$ cat src/rtl/fifo_read_arbiter.sv
// Round-robin arbiter sharing one FIFO read port among INT_REQ_CNT consumers, bursts of up to INT_BURST_LEN words.
// Latency: grant registered one cycle after request; valid/data/pop are combinational while granted.
// Backpressure: pop only when the granted consumer requests and is ready; FIFO_RD_ARB_WORD_CNT_EN adds o_word_cnt.
module fifo_read_arbiter #(
  parameter int INT_REQ_CNT   = 4,
  parameter int INT_BURST_LEN = 8,
  parameter int INT_DATA_BITS = 32
) (
  input  logic                     rd_clk,
  input  logic                     rd_rst,
  input  logic                     i_fifo_valid,
  input  logic [INT_DATA_BITS-1:0] i_fifo_data,
  output logic                     o_fifo_dready,
  input  logic [INT_REQ_CNT-1:0]   i_req,
  input  logic [INT_REQ_CNT-1:0]   i_cons_dready,
  output logic [INT_REQ_CNT-1:0]   o_cons_valid,
  output logic [INT_DATA_BITS-1:0] o_cons_data,
  output logic [INT_REQ_CNT-1:0]   o_grant,
  output logic                     o_busy
`ifdef FIFO_RD_ARB_WORD_CNT_EN
  ,
  output logic [31:0]              o_word_cnt
`endif
);

  localparam int PTR_W = (INT_REQ_CNT > 1) ? $clog2(INT_REQ_CNT) : 1;
  localparam int CNT_W = (INT_BURST_LEN > 1) ? $clog2(INT_BURST_LEN) : 1;
  localparam logic [CNT_W-1:0] LAST_BEAT = CNT_W'(INT_BURST_LEN - 1);
  localparam logic [PTR_W-1:0] PTR_RST   = PTR_W'(INT_REQ_CNT - 1);

  typedef enum logic {
    ST_IDLE = 1'b0,
    ST_XFER = 1'b1
  } state_t;

  state_t                 state_q;
  logic [INT_REQ_CNT-1:0] grant_q;
  logic                   busy_q;
  logic [CNT_W-1:0]       beat_q;
  logic [PTR_W-1:0]       last_q;

  logic [PTR_W-1:0]       sel_d;
  logic                   sel_vld_d;
  logic [INT_REQ_CNT-1:0] sel_onehot_d;
  logic                   req_g;
  logic                   rdy_g;
  logic                   in_xfer;
  logic                   xfer;

  // Round-robin pick: first requester searching upward from last_q+1 with wrap
  always_comb begin
    sel_d        = last_q;
    sel_vld_d    = 1'b0;
    sel_onehot_d = '0;
    // Walk offsets downward so the smallest offset is the last (winning) assignment
    for (int i = INT_REQ_CNT; i >= 1; i--) begin
      if (i_req[(int'(last_q) + i) % INT_REQ_CNT]) begin
        sel_d     = PTR_W'((int'(last_q) + i) % INT_REQ_CNT);
        sel_vld_d = 1'b1;
      end
    end
    sel_onehot_d[sel_d] = sel_vld_d;
  end

  // During XFER last_q always holds the granted index
  assign req_g   = i_req[last_q];
  assign rdy_g   = i_cons_dready[last_q];
  assign in_xfer = (state_q == ST_XFER) && !rd_rst;

  // Pop only when a word is actually there, so an empty FIFO never sees a strobe
  assign o_fifo_dready = in_xfer & req_g & rdy_g & i_fifo_valid;
  assign xfer          = o_fifo_dready;
  assign o_cons_data   = i_fifo_data;
  assign o_grant       = grant_q;
  assign o_busy        = busy_q;

  // Steer valid to the granted consumer only; grant_q is one-hot in XFER
  always_comb begin
    o_cons_valid = '0;
    if (in_xfer) begin
      o_cons_valid = grant_q & {INT_REQ_CNT{i_fifo_valid & req_g}};
    end
  end

  // Arbitration FSM: grant in IDLE, hold in XFER until burst end or request drop
  always_ff @(posedge rd_clk) begin
    if (rd_rst) begin
      state_q <= ST_IDLE;
      grant_q <= '0;
      busy_q  <= 1'b0;
      beat_q  <= '0;
      last_q  <= PTR_RST;
    end else begin
      case (state_q)
        ST_IDLE: begin
          if (sel_vld_d) begin
            state_q <= ST_XFER;
            grant_q <= sel_onehot_d;
            busy_q  <= 1'b1;
            beat_q  <= '0;
            last_q  <= sel_d;
          end
        end
        ST_XFER: begin
          if (!req_g || (xfer && (beat_q == LAST_BEAT))) begin
            state_q <= ST_IDLE;
            grant_q <= '0;
            busy_q  <= 1'b0;
          end
          if (xfer) begin
            beat_q <= beat_q + CNT_W'(1);
          end
        end
        default: begin
          state_q <= ST_IDLE;
          grant_q <= '0;
          busy_q  <= 1'b0;
        end
      endcase
    end
  end

`ifdef FIFO_RD_ARB_WORD_CNT_EN
  logic [31:0] word_cnt_q;

  // Free-running count of delivered words, wraps naturally
  always_ff @(posedge rd_clk) begin
    if (rd_rst) begin
      word_cnt_q <= '0;
    end else if (xfer) begin
      word_cnt_q <= word_cnt_q + 32'd1;
    end
  end

  assign o_word_cnt = word_cnt_q;
`endif

endmodule

$ cat config.mk
export PLATFORM = asap7
export DESIGN_NAME = fifo_read_arbiter
export DESIGN_NICKNAME = d
export VERILOG_FILES = /design/src/rtl/fifo_read_arbiter.sv
export SDC_FILE = /design/constraint.sdc
export NUM_CORES = 1
export LEC_CHECK = 0
export BUFFER_PORTS_ARGS = -buffer_cell BUFx4_ASAP7_75t_R
export CAP_MARGIN = 20
export CORE_ASPECT_RATIO = 0.7
export CORE_MARGIN = 2
export CORE_UTILIZATION = 40
export CORNER = BC
export CTS_CLUSTER_SIZE = 14
export DETAILED_ROUTE_END_ITERATION = 8
export PLACE_DENSITY = 0.88
export SYNTH_ARGS = -nofsm -noshare
export SYNTH_HDL_FRONTEND = slang
export SYNTH_SLANG_ARGS = --single-unit
$ cat constraint.sdc
# times in ps, capacitances in fF
create_clock -name rd_clk -period 190 [get_ports rd_clk]
set_input_delay 9.5 -clock rd_clk [delete_from_list [all_inputs] [get_ports rd_clk]]
set_output_delay 9.5 -clock rd_clk [all_outputs]
set_load 3 [all_outputs]
## After elaboration in Yosys (flattened, before gate mapping)

Cells that the tools add are included.
W data, S select, Z words.

- Register bits: 11
- Input port bits: 43
- Output and inout bits: 42

- $add $sub $neg: 5
- $lt $le $gt $ge: 7
- Eq/ne operators: 4
- Mux-type cells: 39
- Bitwise operators: 11
- Reduce and logical (&&, ||, !) cells: 13

Operators by type and width:

| cell | number |
|---|---|
| $mux W1 | 19 |
| $lt A3 B4 Y1 const B | 4 |
| $bmux W1 S2 | 6 |
| $mux W4 | 3 |
| $and A4 B4 Y4 | 2 |
| $mux W2 | 4 |
| $pmux W4 S2 | 1 |
| $reduce_or A2 Y1 | 4 |
| $lt A2 B3 Y1 const B | 2 |
| $mux W3 | 2 |
| $pmux W3 S2 | 1 |
| $reduce_and A2 Y1 | 3 |
| $add A2 B1 Y2 const B | 2 |
| $add A2 B2 Y2 const B | 2 |
| $and A1 B1 Y1 | 4 |
| $and A1 B1 Y1 const A | 4 |
| $ne A2 B1 Y1 const B | 2 |
| $pmux W1 S2 | 2 |
| $add A3 B1 Y3 const B | 1 |
| $eq A3 B3 Y1 const B | 1 |
| $logic_and A1 B1 Y1 | 3 |
| $demux W1 S2 | 1 |
| $ge A2 B1 Y1 const B | 1 |
| $logic_not A1 Y1 | 2 |
| other kinds (3) | 3 |

## Depth between registers and ports, before layout

Gate-level depths: netlist of the first run.

- Word-level depth: 17
- Gate-level depth with buffers: 6
- Gate-level depth less buffers: 5

## Worst setup path after synthesis of the first run

No wires, ideal clock.

- Path type: reg2reg
- From: register last_q[1]
- To: register beat_q[2]
- Setup time: 15.0 ps
- Arrival time: 169.4 ps
- Setup slack: 5.6 ps
- Stages on the path, launching flop included: 7
- Buffers on the path: 1
- Period minus slack after synthesis: 184.4 ps
- Cells stage by stage: DFFHQNx1 -> BUFx6f -> AND2x4 -> AOI211x1 -> OR5x1 -> INVx2 -> AO21x2

RTL lines:

| what | line | source |
|---|---|---|
| start: declaration | 40 | `logic [PTR_W-1:0] last_q;` |
| start signal: assignment | 101 | `last_q <= sel_d;` |
| $bmux W1 S2 | 66 | `assign req_g = i_req[last_q];` |
| $mux W1 (implied by the code) | 66 |  |
| $and A1 B1 Y1 | 71 | `assign o_fifo_dready = in_xfer & req_g & rdy_g & i_fifo_valid;` |
| $and A1 B1 Y1 * (2 in series) | 71 |  |
| via o_fifo_dready | 13 | `output logic o_fifo_dready,` |
| $ne A2 B1 Y1 (no line) * | -- |  |
| $reduce_and A2 Y1 (no line) * | -- |  |
| end signal: assignment | 111 | `beat_q <= beat_q + CNT_W'(1);` |
| end: declaration | 39 | `logic [CNT_W-1:0] beat_q;` |

The timed path passes the listed nets; every way through them passes the cells marked *. The select of a mux whose other input is x is not followed.
A chain may end at the register's enable or synchronous reset.

## Final worst setup path of the first run

- From: register last_q[1]
- To: output port o_fifo_dready

- Cells in the longest elaborated chain, start to end: 5

RTL lines:

| what | line |
|---|---|
| $bmux W1 S2 | 66 |
| $mux W1 (implied by the code) | 66 |
| $and A1 B1 Y1 | 71 |
| $and A1 B1 Y1 * (2 in series) | 71 |
| end: declaration | 13 |

Every way passes the cells marked *; elsewhere a longest branch is shown, timed or not. The select of a mux whose other input is x is not followed.

==> results of run 1 <==
-- cell families after synthesis --
kind of cell           after synthesis  synth area share, %
AOI/OAI and AO/OA                   24                 21.1
buffers and inverters               54                 27.5
DFF                                 11                 25.5
and+or+nand+nor                     35                 25.9
-- path summary, 6_finish.rpt --
path                                 start       endpoint  depth (start not counted)
worst min-delay path                rd_rst      last_q[0]                          3
worst max-delay path             last_q[1]  o_fifo_dready                          6
worst max register to register   last_q[1]      beat_q[2]                          8
worst min register to register  o_grant[3]     o_grant[3]                          2
-- synth_stat cells --
cell,instances
BUFx2,33
INVx1,18
DFFHQNx1,11
AO21x1,7
OR3x1,7
NOR2x1,6
AND3x1,5
AND4x1,5
AO32x1,4
NAND2x1,4
OA211x2,3
OAI21x1,3
OR2x2,3
INVx2,2
OA21x2,2
OR4x1,2
AND2x2,1
AND2x4,1
AO21x2,1
AO221x1,1
AO22x1,1
AOI211x1,1
AOI21x1,1
BUFx6f,1
OR5x1,1
-- worst min-delay path: cells and delay by family --
kind / cells / cell delay, ps
buffers and inverters: 2 / 28
AO/OA/AOI/OAI: 1 / 14
-- stage by stage --
step | instance area, sq um | hold WS (ps) | utilization (%) | std cells
floorplan | 12.6 | 11.5 | - | 124
global placement | 13.3 | 19.1 | 46.4 | 145
detailed placement | 13.3 | 19.1 | 46.4 | 145
CTS | 14.4 | 9.54 | 50.2 | 157
global route | 14.7 | 9.45 | 51.2 | 159
finish | 14.7 | 9.93 | 51.2 | 159
-- state kept, by name, indices dropped and copies added, names as in the netlist --
signal	flops
beat_q	3
o_grant	4
o_busy	1
last_q	2
state_q	1
-- power by group --
part / switching [uW] / internal (uW)
Sequential: 6.07 / 98.6
Clock: 31.2 / 27.9
Combinational: 48.1 / 51.4
-- what timing repair did --
item	4_1_cts	5_1_grt
pin swaps	4	3
hold buffers	1	0
setup endpoints to repair	5	7
hold endpoints to repair	1	0
gates cloned	1	0
gates resized for setup	7	2
setup buffers	6	2
-- area by class of cell --
cell class / count / area (sq um) / area share (%)
clock buffer: 4 / 0.292 / 1.99
timing repair buffer: 33 / 3.37 / 22.9
sequential: 11 / 3.21 / 21.8
inverter: 20 / 0.904 / 6.16
tap: 32 / 0.933 / 6.36
multi-input combinational: 59 / 5.98 / 40.7
-- routing by layer --
layer	vias up	share of wire, %	global-route usage [%]
M1	391	-	-
M2	486	35	7.22
M3	82	42	6.39
M4	47	14	2.38
M5	14	6.9	1.55
M6	0	1.4	0.603
M7	-	0	0
==> flow_metrics.env, run 1 <==
export IMPL_status="finished with violations"
export IMPL_violations="setup timing"
export IMPL_rrSetupSlack_ps=1
export IMPL_slew_viol_final=0
export IMPL_grt_pass1_vias=947
export IMPL_wl_m3_microns=116
export IMPL_final_common_cell="INVx1"
export IMPL_power_density_nw_per_um2=17900
export IMPL_drc=0
export IMPL_die_h_microns=8.69
export IMPL_finalClockSkew_ps=1.80
export IMPL_initial_core_util_pct=43.8
export IMPL_nNetsFinal=171
export IMPL_grt_max_degree=10
export IMPL_drv_cap=0
export IMPL_ios=85
export IMPL_hpwlAfterDp_microns=211
export IMPL_critPathMaxFanout=5
export IMPL_relSlewSlack_pct=84.8
export IMPL_critPathBufInv=3
export IMPL_setup_slack_ps=-6.57
export IMPL_cts_tree="done"
export IMPL_ir_worst_vdd_mv=3.06
export IMPL_layout_cells_most_common_list="INVx1, BUFx4, DFFHQNx1"
export IMPL_synth_area_per_cell_sq_um=0.101
export IMPL_dp_slack_ps=8.13
export IMPL_root_buffer="BUFx2"
export IMPL_hold_viol_final=0
export IMPL_crit_chain="BUFx6f, NAND2x1, OA211x2, OR5x1, INVx2, BUFx6f"
export IMPL_crit_top_cell="BUFx6f"
export IMPL_cp_arrival_ps=187
export IMPL_cts_buffers=3
export IMPL_synth_seq_cells=11
export IMPL_insertion_delay_ps=30
export IMPL_crit_type="reg -> out"
export IMPL_dieArea_sq_um=93.0
export IMPL_htreeDepth=1
export IMPL_insertedDiodeCount=0
export IMPL_grt_pass1_wl_microns=432
export IMPL_synth_top_area_share_pct=25.5
export IMPL_wire_per_inst_microns=1.74
export IMPL_syn_area_sq_um=12.6
export IMPL_fin_tns_setup_ps=-25.4
export IMPL_routed_wl_microns=277
export IMPL_rsz0062_at_grt="yes"
export IMPL_firstDrtPassIters=3
export IMPL_drive_above_1_share_pct=40.9
export IMPL_rows=16
export IMPL_synthCells=124
export IMPL_die_w_microns=10.7
export IMPL_detail_route_antenna_nets=0
export IMPL_place_port_buffers=20
export IMPL_power_total_uw=263
export IMPL_clock_tree_buffer_depth=2
export IMPL_synth_distinct_cells=25
export IMPL_p_leak_uw=0.00958
export IMPL_max_stage_delay_ps=43
export IMPL_worstHoldPathType="in -> reg"
export IMPL_m2Wirelength_microns=98
export IMPL_fin_crit_ps=197
export IMPL_tightest_slew_ps=48.7
export IMPL_clk_pin_slew_ps=16
export IMPL_setup_viol=5
export IMPL_cp_required_ps=181
export IMPL_vias_per_cell=6.42
export IMPL_synth_area_top_cells="DFFHQNx1, BUFx2, INVx1"
export IMPL_clock_sinks=11
export IMPL_synth_largest_area_cell="DFFHQNx1"
export IMPL_wl_m4_microns=39
export IMPL_fmax_mhz=5090
export IMPL_drtIter0Drc=51
export IMPL_core_sq_um=28.7
export IMPL_syn2layout_area_growth_pct=16.8
export IMPL_cp_start_kind="flip-flop"
export IMPL_fillers=144
export IMPL_synth_warnings=1
export IMPL_overflow=0
export IMPL_vias=1020
export IMPL_slowest_stage="DFFHQNx1"
export IMPL_gr_usage_all_layers_pct=3.63
export IMPL_crit_family="simple AND/OR/NAND/NOR gates"
export IMPL_timing_final_crit_share_pct=103
export IMPL_syn_num_nets=167
export IMPL_endpoint_kind="output pin"
export IMPL_seq_area_frac_synth_pct=25.5
export IMPL_gp_congestion=0.481
Power figures use the tool's default switching activity.
==> run 2, diff against run 1 <==
CAP_MARGIN = 10   (was 20)
REMOVE_ABC_BUFFERS = 1   (was default)
==> flow_metrics.env, run 2 (same netlist as run 1, synthesis figures left out) <==
export IMPL_slew_viol_final=0
export IMPL_tightest_slew_ps=49.1
export IMPL_firstDrtPassIters=2
export IMPL_wire_per_inst_microns=2.44
export IMPL_rows=16
export IMPL_grt_max_degree=10
export IMPL_gr_usage_all_layers_pct=4.85
export IMPL_initial_core_util_pct=43.8
export IMPL_crit_family="simple AND/OR/NAND/NOR gates"
export IMPL_drc=0
export IMPL_ios=85
export IMPL_detail_route_antenna_nets=0
export IMPL_grt_pass1_wl_microns=543
export IMPL_slowest_stage="DFFHQNx1"
export IMPL_syn2layout_area_growth_pct=15.0
export IMPL_clock_sinks=11
export IMPL_largest_reg_flops=4
export IMPL_fmax_mhz=5100
export IMPL_final_area_sq_um=14.4
export IMPL_holdWs_ps=9.77
export IMPL_worstHoldPathType="in -> reg"
export IMPL_status="finished with violations"
export IMPL_whs_path_depth=3
export IMPL_hpwlAfterDp_microns=297
export IMPL_grtUsagem3_pct=6.29
export IMPL_setup_viol=5
export IMPL_finalClockSkew_ps=1.91
export IMPL_drv_cap=0
export IMPL_dp_slack_ps=6.83
export IMPL_r2r_start="last_q[1]"
export IMPL_gp_congestion=0.510
export IMPL_dieArea_sq_um=93.0
export IMPL_max_stage_delay_ps=42
export IMPL_hold_viol_final=0
export IMPL_drive_above_1_share_pct=40.0
export IMPL_vias=1052
export IMPL_timing_final_crit_share_pct=103
export IMPL_path_depth=6
export IMPL_relSlewSlack_pct=84.7
export IMPL_clk_pin_slew_ps=16
export IMPL_final_common_cell="INVx1"
export IMPL_hp_start="rd_rst"
export IMPL_overflow=0
export IMPL_r2r_cells=7
export IMPL_crit_start="last_q[1]"
export IMPL_drtIter0Drc=14
export IMPL_cts_tree="done"
export IMPL_nNetsFinal=169
export IMPL_clock_tree_buffer_depth=2
export IMPL_rsz0062_at_grt="yes"
export IMPL_vias_per_cell=6.70
export IMPL_power_density_nw_per_um2=18000
export IMPL_endpoint_kind="output pin"
export IMPL_hold_path_end="last_q[0]"
export IMPL_layout_cells_most_common_list="INVx1, BUFx4, DFFHQNx1"
export IMPL_dpl_cell_area_sq_um=13.3
export IMPL_ir_worst_vdd_mv=3.00
export IMPL_htreeDepth=1
export IMPL_m4_usage_pct=4.14
export IMPL_setup_slack_ps=-6.15
export IMPL_grt_pass1_vias=1001
export IMPL_critPathBufInv=3
export IMPL_top_usage_layer="M2"
export IMPL_insertedDiodeCount=0
export IMPL_cp_start_kind="flip-flop"
export IMPL_root_buffer="BUFx2"
export IMPL_routed_wl_microns=383
export IMPL_placed_cells=145
export IMPL_regToRegEndpoint="beat_q[2]"
export IMPL_cts_buffers=3
export IMPL_critPathMaxFanout=6
export IMPL_die_w_microns=10.7
export IMPL_grt_util_m2_pct=8.87
export IMPL_crit_type="reg -> out"
export IMPL_violations="setup timing"
export IMPL_cp_arrival_ps=187
export IMPL_insertion_delay_ps=30
export IMPL_p_leak_uw=0.00930
export IMPL_instances_no_fill=157
export IMPL_place_port_buffers=20
export IMPL_rrSetupSlack_ps=2
export IMPL_cp_required_ps=181
export IMPL_die_h_microns=8.69
export IMPL_fin_crit_ps=196
export IMPL_fillers=149
export IMPL_core_sq_um=28.7
export IMPL_crit_chain="BUFx6f, NAND2x1, OA211x2, OR5x1, INVx2, BUFx6f"
export IMPL_crit_top_cell="BUFx6f"
[run 2: timing repair]
action,CTS,global route
hold buffers,1,0
resized for setup,8,0
pin swaps,3,5
cloned,1,0
endpoints found under the hold margin,1,0
setup buffers,6,0
setup endpoints to repair,5,7
[run 2: worst max-delay path by stage]
stage | slack (ps) | to
floorplan | -4 | beat_q[2]
CTS | -9 | o_fifo_dready
global route | -11 | o_fifo_dready
detailed placement | 7 | beat_q[2]
finish | -6 | o_fifo_dready
global placement | 11 | beat_q[2]
[run 2: worst min-delay path, cell delays in order]
cell and delay [ps]:
BUFx2 11, BUFx4 18, AO21x1 14
[run 2: power breakdown]
part / switching (uW) / leakage, uW / internal [uW] / total [uW]
Sequential: 6.06 / 0.00173 / 98.7 / 105
Clock: 30.4 / 0.000174 / 27.9 / 58.3
Combinational: 47.3 / 0.00739 / 49.7 / 97.1
[run 2: final cells by class]
type	instances	area (sq um)	share of cell area, %
sequential	11	3.21	22.2
tap	32	0.933	6.46
multi-input combinational	59	5.98	41.4
inverter	20	0.904	6.26
timing repair buffer	31	3.13	21.7
clock buffer	4	0.292	2.02
[run 2: stage by stage]
step | utilization (%) | power [uW] | setup TNS (ps)
final | 50.4 | 260 | -17.1
after global routing | 50.4 | 268 | -46.2
after CTS | 50.4 | 261 | -28.8
after detailed placement | 46.4 | 194 | 0
after global placement | 46.4 | 192 | 0
after floorplan | - | 165 | -8.74
[run 2: metal layers]
metal	routed length, microns	up-vias	part of all wire [%]
M4	68	52	18
M6	41	2	11
M7	0	-	0
M5	41	38	11
M3	111	85	29
M1	-	387	-
M2	120	488	31
==> run 3, diff against run 2 <==
ABC_AREA = 1   (was default)
PLACE_DENSITY = 0.82   (was 0.88)
==> flow_metrics.env, run 3 <==
export IMPL_fin_crit_ps=207
export IMPL_overflow=0
export IMPL_crit_type="reg -> reg"
export IMPL_seq_area_frac_synth_pct=18.9
export IMPL_drtIter0Drc=15
export IMPL_vias_per_cell=5.86
export IMPL_status="finished with violations"
export IMPL_cp_arrival_ps=230
export IMPL_synth_compound_area_share_pct=22.3
export IMPL_root_buffer="BUFx2"
export IMPL_syn_area_sq_um=17.0
export IMPL_hpwlAfterDp_microns=350
export IMPL_synth_largest_area_cell="DFFHQNx1"
export IMPL_vias=1325
export IMPL_routed_wl_microns=444
export IMPL_die_h_microns=9.45
export IMPL_grt_max_degree=11
export IMPL_final_common_cell="NAND2x1"
export IMPL_timing_final_crit_share_pct=109
export IMPL_power_density_nw_per_um2=48600
export IMPL_synth_main_ff_cell="DFFHQNx1"
export IMPL_syn2layout_area_growth_pct=25.3
export IMPL_die_w_microns=11.8
export IMPL_clock_tree_buffer_depth=2
export IMPL_m2Wirelength_microns=153
export IMPL_synth_top_area_share_pct=18.9
export IMPL_whs_path_depth=3
export IMPL_critPathMaxFanout=6
export IMPL_drive_above_1_share_pct=42.6
export IMPL_worstHoldPathType="in -> reg"
export IMPL_layout_cells_most_common_list="NAND2x1, INVx1, BUFx3"
export IMPL_grt_pass1_vias=1336
export IMPL_nNetsFinal=232
export IMPL_insertion_delay_ps=30
export IMPL_power_total_uw=1030
export IMPL_r2r_cells=11
export IMPL_firstDrtPassIters=2
export IMPL_yosysMostFrequentCell="BUFx2"
export IMPL_cp_start_kind="flip-flop"
export IMPL_endpoint_kind="flip-flop"
export IMPL_async_flop_share_pct=0
export IMPL_crit_path_end="o_grant[1]"
export IMPL_wl_m4_microns=63
export IMPL_rsz0062_at_grt="yes"
export IMPL_p_clk_share_pct=5.8
export IMPL_finalClockSkew_ps=1.86
export IMPL_wl_m3_microns=142
export IMPL_crit_chain="BUFx6f, BUFx6f, XOR2x2, INVx3, NAND2x1, AND2x2, OAI21x1, NAND2x1, BUFx3, NAND2x1, AOI21x1"
export IMPL_yosys_area_share_simple_pct=32.8
export IMPL_synth_area_top_cells="DFFHQNx1, NAND2x1, BUFx2"
export IMPL_setup_viol=14
export IMPL_relSlewSlack_pct=89.3
export IMPL_wire_per_inst_microns=1.96
export IMPL_slew_viol_final=0
export IMPL_gr_usage_all_layers_pct=4.77
export IMPL_synth_warnings=1
export IMPL_r2r_start="last_q[0]"
export IMPL_cts_buffers=3
export IMPL_tightest_slew_ps=34.3
export IMPL_fmax_mhz=4840
export IMPL_place_port_buffers=20
export IMPL_clock_sinks=11
export IMPL_synthCells=170
export IMPL_initial_core_util_pct=42.8
export IMPL_htreeDepth=1
export IMPL_grt_pass1_wl_microns=666
export IMPL_fin_util_pct=53.7
export IMPL_switchingPower_uw=489
export IMPL_clk_pin_slew_ps=16
export IMPL_p_leak_uw=0.0146
export IMPL_rrSetupSlack_ps=-17
export IMPL_crit_start="last_q[0]"
export IMPL_synth_fa_ha_area_share_pct=0
export IMPL_p_comb_share_pct=78.9
export IMPL_max_stage_delay_ps=40
export IMPL_synth_area_per_cell_sq_um=0.0998
export IMPL_drc=0
export IMPL_netSwitchingFraction_pct=47.3
export IMPL_instances_no_fill=226
export IMPL_p_int_uw=546
export IMPL_crit_top_cell="NAND2x1"
export IMPL_ios=85
export IMPL_synthXorXnorAreaFrac_pct=0.945
export IMPL_cts_tree="done"
export IMPL_violations="setup timing"
export IMPL_gp_congestion=0.521
export IMPL_regToRegEndpoint="o_grant[1]"
export IMPL_synth_distinct_cells=23
export IMPL_cp_required_ps=213
export IMPL_holdWs_ps=7.47
export IMPL_detail_route_antenna_nets=0
export IMPL_insertedDiodeCount=0
export IMPL_core_sq_um=39.6
export IMPL_synth_seq_cells=11
export IMPL_ir_worst_vdd_mv=11.0
export IMPL_drv_cap=0
export IMPL_setup_slack_ps=-16.6
export IMPL_largest_reg_flops=4
export IMPL_synth_comb_area_leader="simple AND/OR/NAND/NOR gates"
export IMPL_dieArea_sq_um=111
export IMPL_slowest_stage="DFFHQNx1"
export IMPL_placed_cells=212
export IMPL_rows=19
export IMPL_p_seq_share_pct=15.3
export IMPL_hold_viol_final=0
export IMPL_synth_common_cells="BUFx2, NAND2x1, INVx1, AOI21x1, NOR2x1"
==> run 3: cell count changes after synthesis, sizes merged, moves of 4 or more <==
cell	change
AO32	-4
AOI21	+15
INV	+8
NOR2	+11
AND2	+4
AND4	-5
OR3	-7
OAI21	+6
NAND2	+28
==> run 3: routing by layer <==
metal | vias to the layer above | track usage, %
M7 | - | 0
M6 | 2 | 4.19
M5 | 42 | 1.53
M4 | 67 | 3.65
M3 | 67 | 6.86
M2 | 626 | 9.26
M1 | 521 | -
==> run 3: worst min-delay path by stage <==
| stage | start | end | slack, ps |
|---|---|---|---|
| floorplan | rd_rst | o_grant[0] | 4 |
| global placement | i_fifo_data[0] | o_cons_data[0] | 19 |
| detailed placement | i_fifo_data[0] | o_cons_data[0] | 19 |
| CTS | rd_rst | o_grant[0] | 6 |
| global route | rd_rst | o_grant[1] | 8 |
| finish | rd_rst | o_grant[1] | 7 |
==> run 3: layout make-up <==
| type | instances | area [sq um] |
|---|---|---|
| fill | 203 | 18.3 |
| tap | 38 | 1.11 |
| sequential | 11 | 3.21 |
| inverter | 28 | 1.34 |
| timing repair buffer | 50 | 5.34 |
| clock buffer | 4 | 0.292 |
| multi-input combinational | 95 | 9.99 |
==> run 3: kinds of logic (layout without fill, tap and decap cells) <==
group                  after synthesis  count (layout)
AO/OA/AOI/OAI                       33              33
XOR/XNOR                             1               1
buffers and inverters               64              82
flip-flops                          11              11
AND/OR/NAND/NOR                     61              61
==> run 3: critical path, delay by kind of cell, from the launching register on <==
kind	cells	cell delay, ps
buffers and inverters	4	60
flip-flops	1	40
XOR/XNOR	1	31
AND/OR/NAND/NOR	4	48
AO/OA/AOI/OAI	2	17
==> run 3: power by group through the flow <==
stage | clock [uW] | combinational (uW) | sequential [uW]
final | 59.8 | 816 | 159
after global routing | 62.7 | 849 | 160
after CTS | 60.5 | 789 | 159
after detailed placement | 0 | 707 | 162
after global placement | 0 | 702 | 162
after floorplan | 0 | 467 | 192
==> run 3: repair_timing <==
action / CTS / global route
resized for setup: 14 / 7
endpoints found under the hold margin: 5 / 0
hold buffers: 1 / 0
setup buffers: 8 / 1
setup endpoints to repair: 10 / 16
pin swaps: 16 / 9
==> run 3: per-stage QoR <==
stage                     setup slack [ps]  area (sq um)  TNS (ps)
after floorplan                      -54.7          14.0      -558
after global placement               -2.68          19.2     -9.27
after detailed placement             -6.53          19.2     -22.8
after CTS                            -15.6          20.8      -156
after global routing                 -21.7          21.3      -257
final                                -16.6          21.3      -146
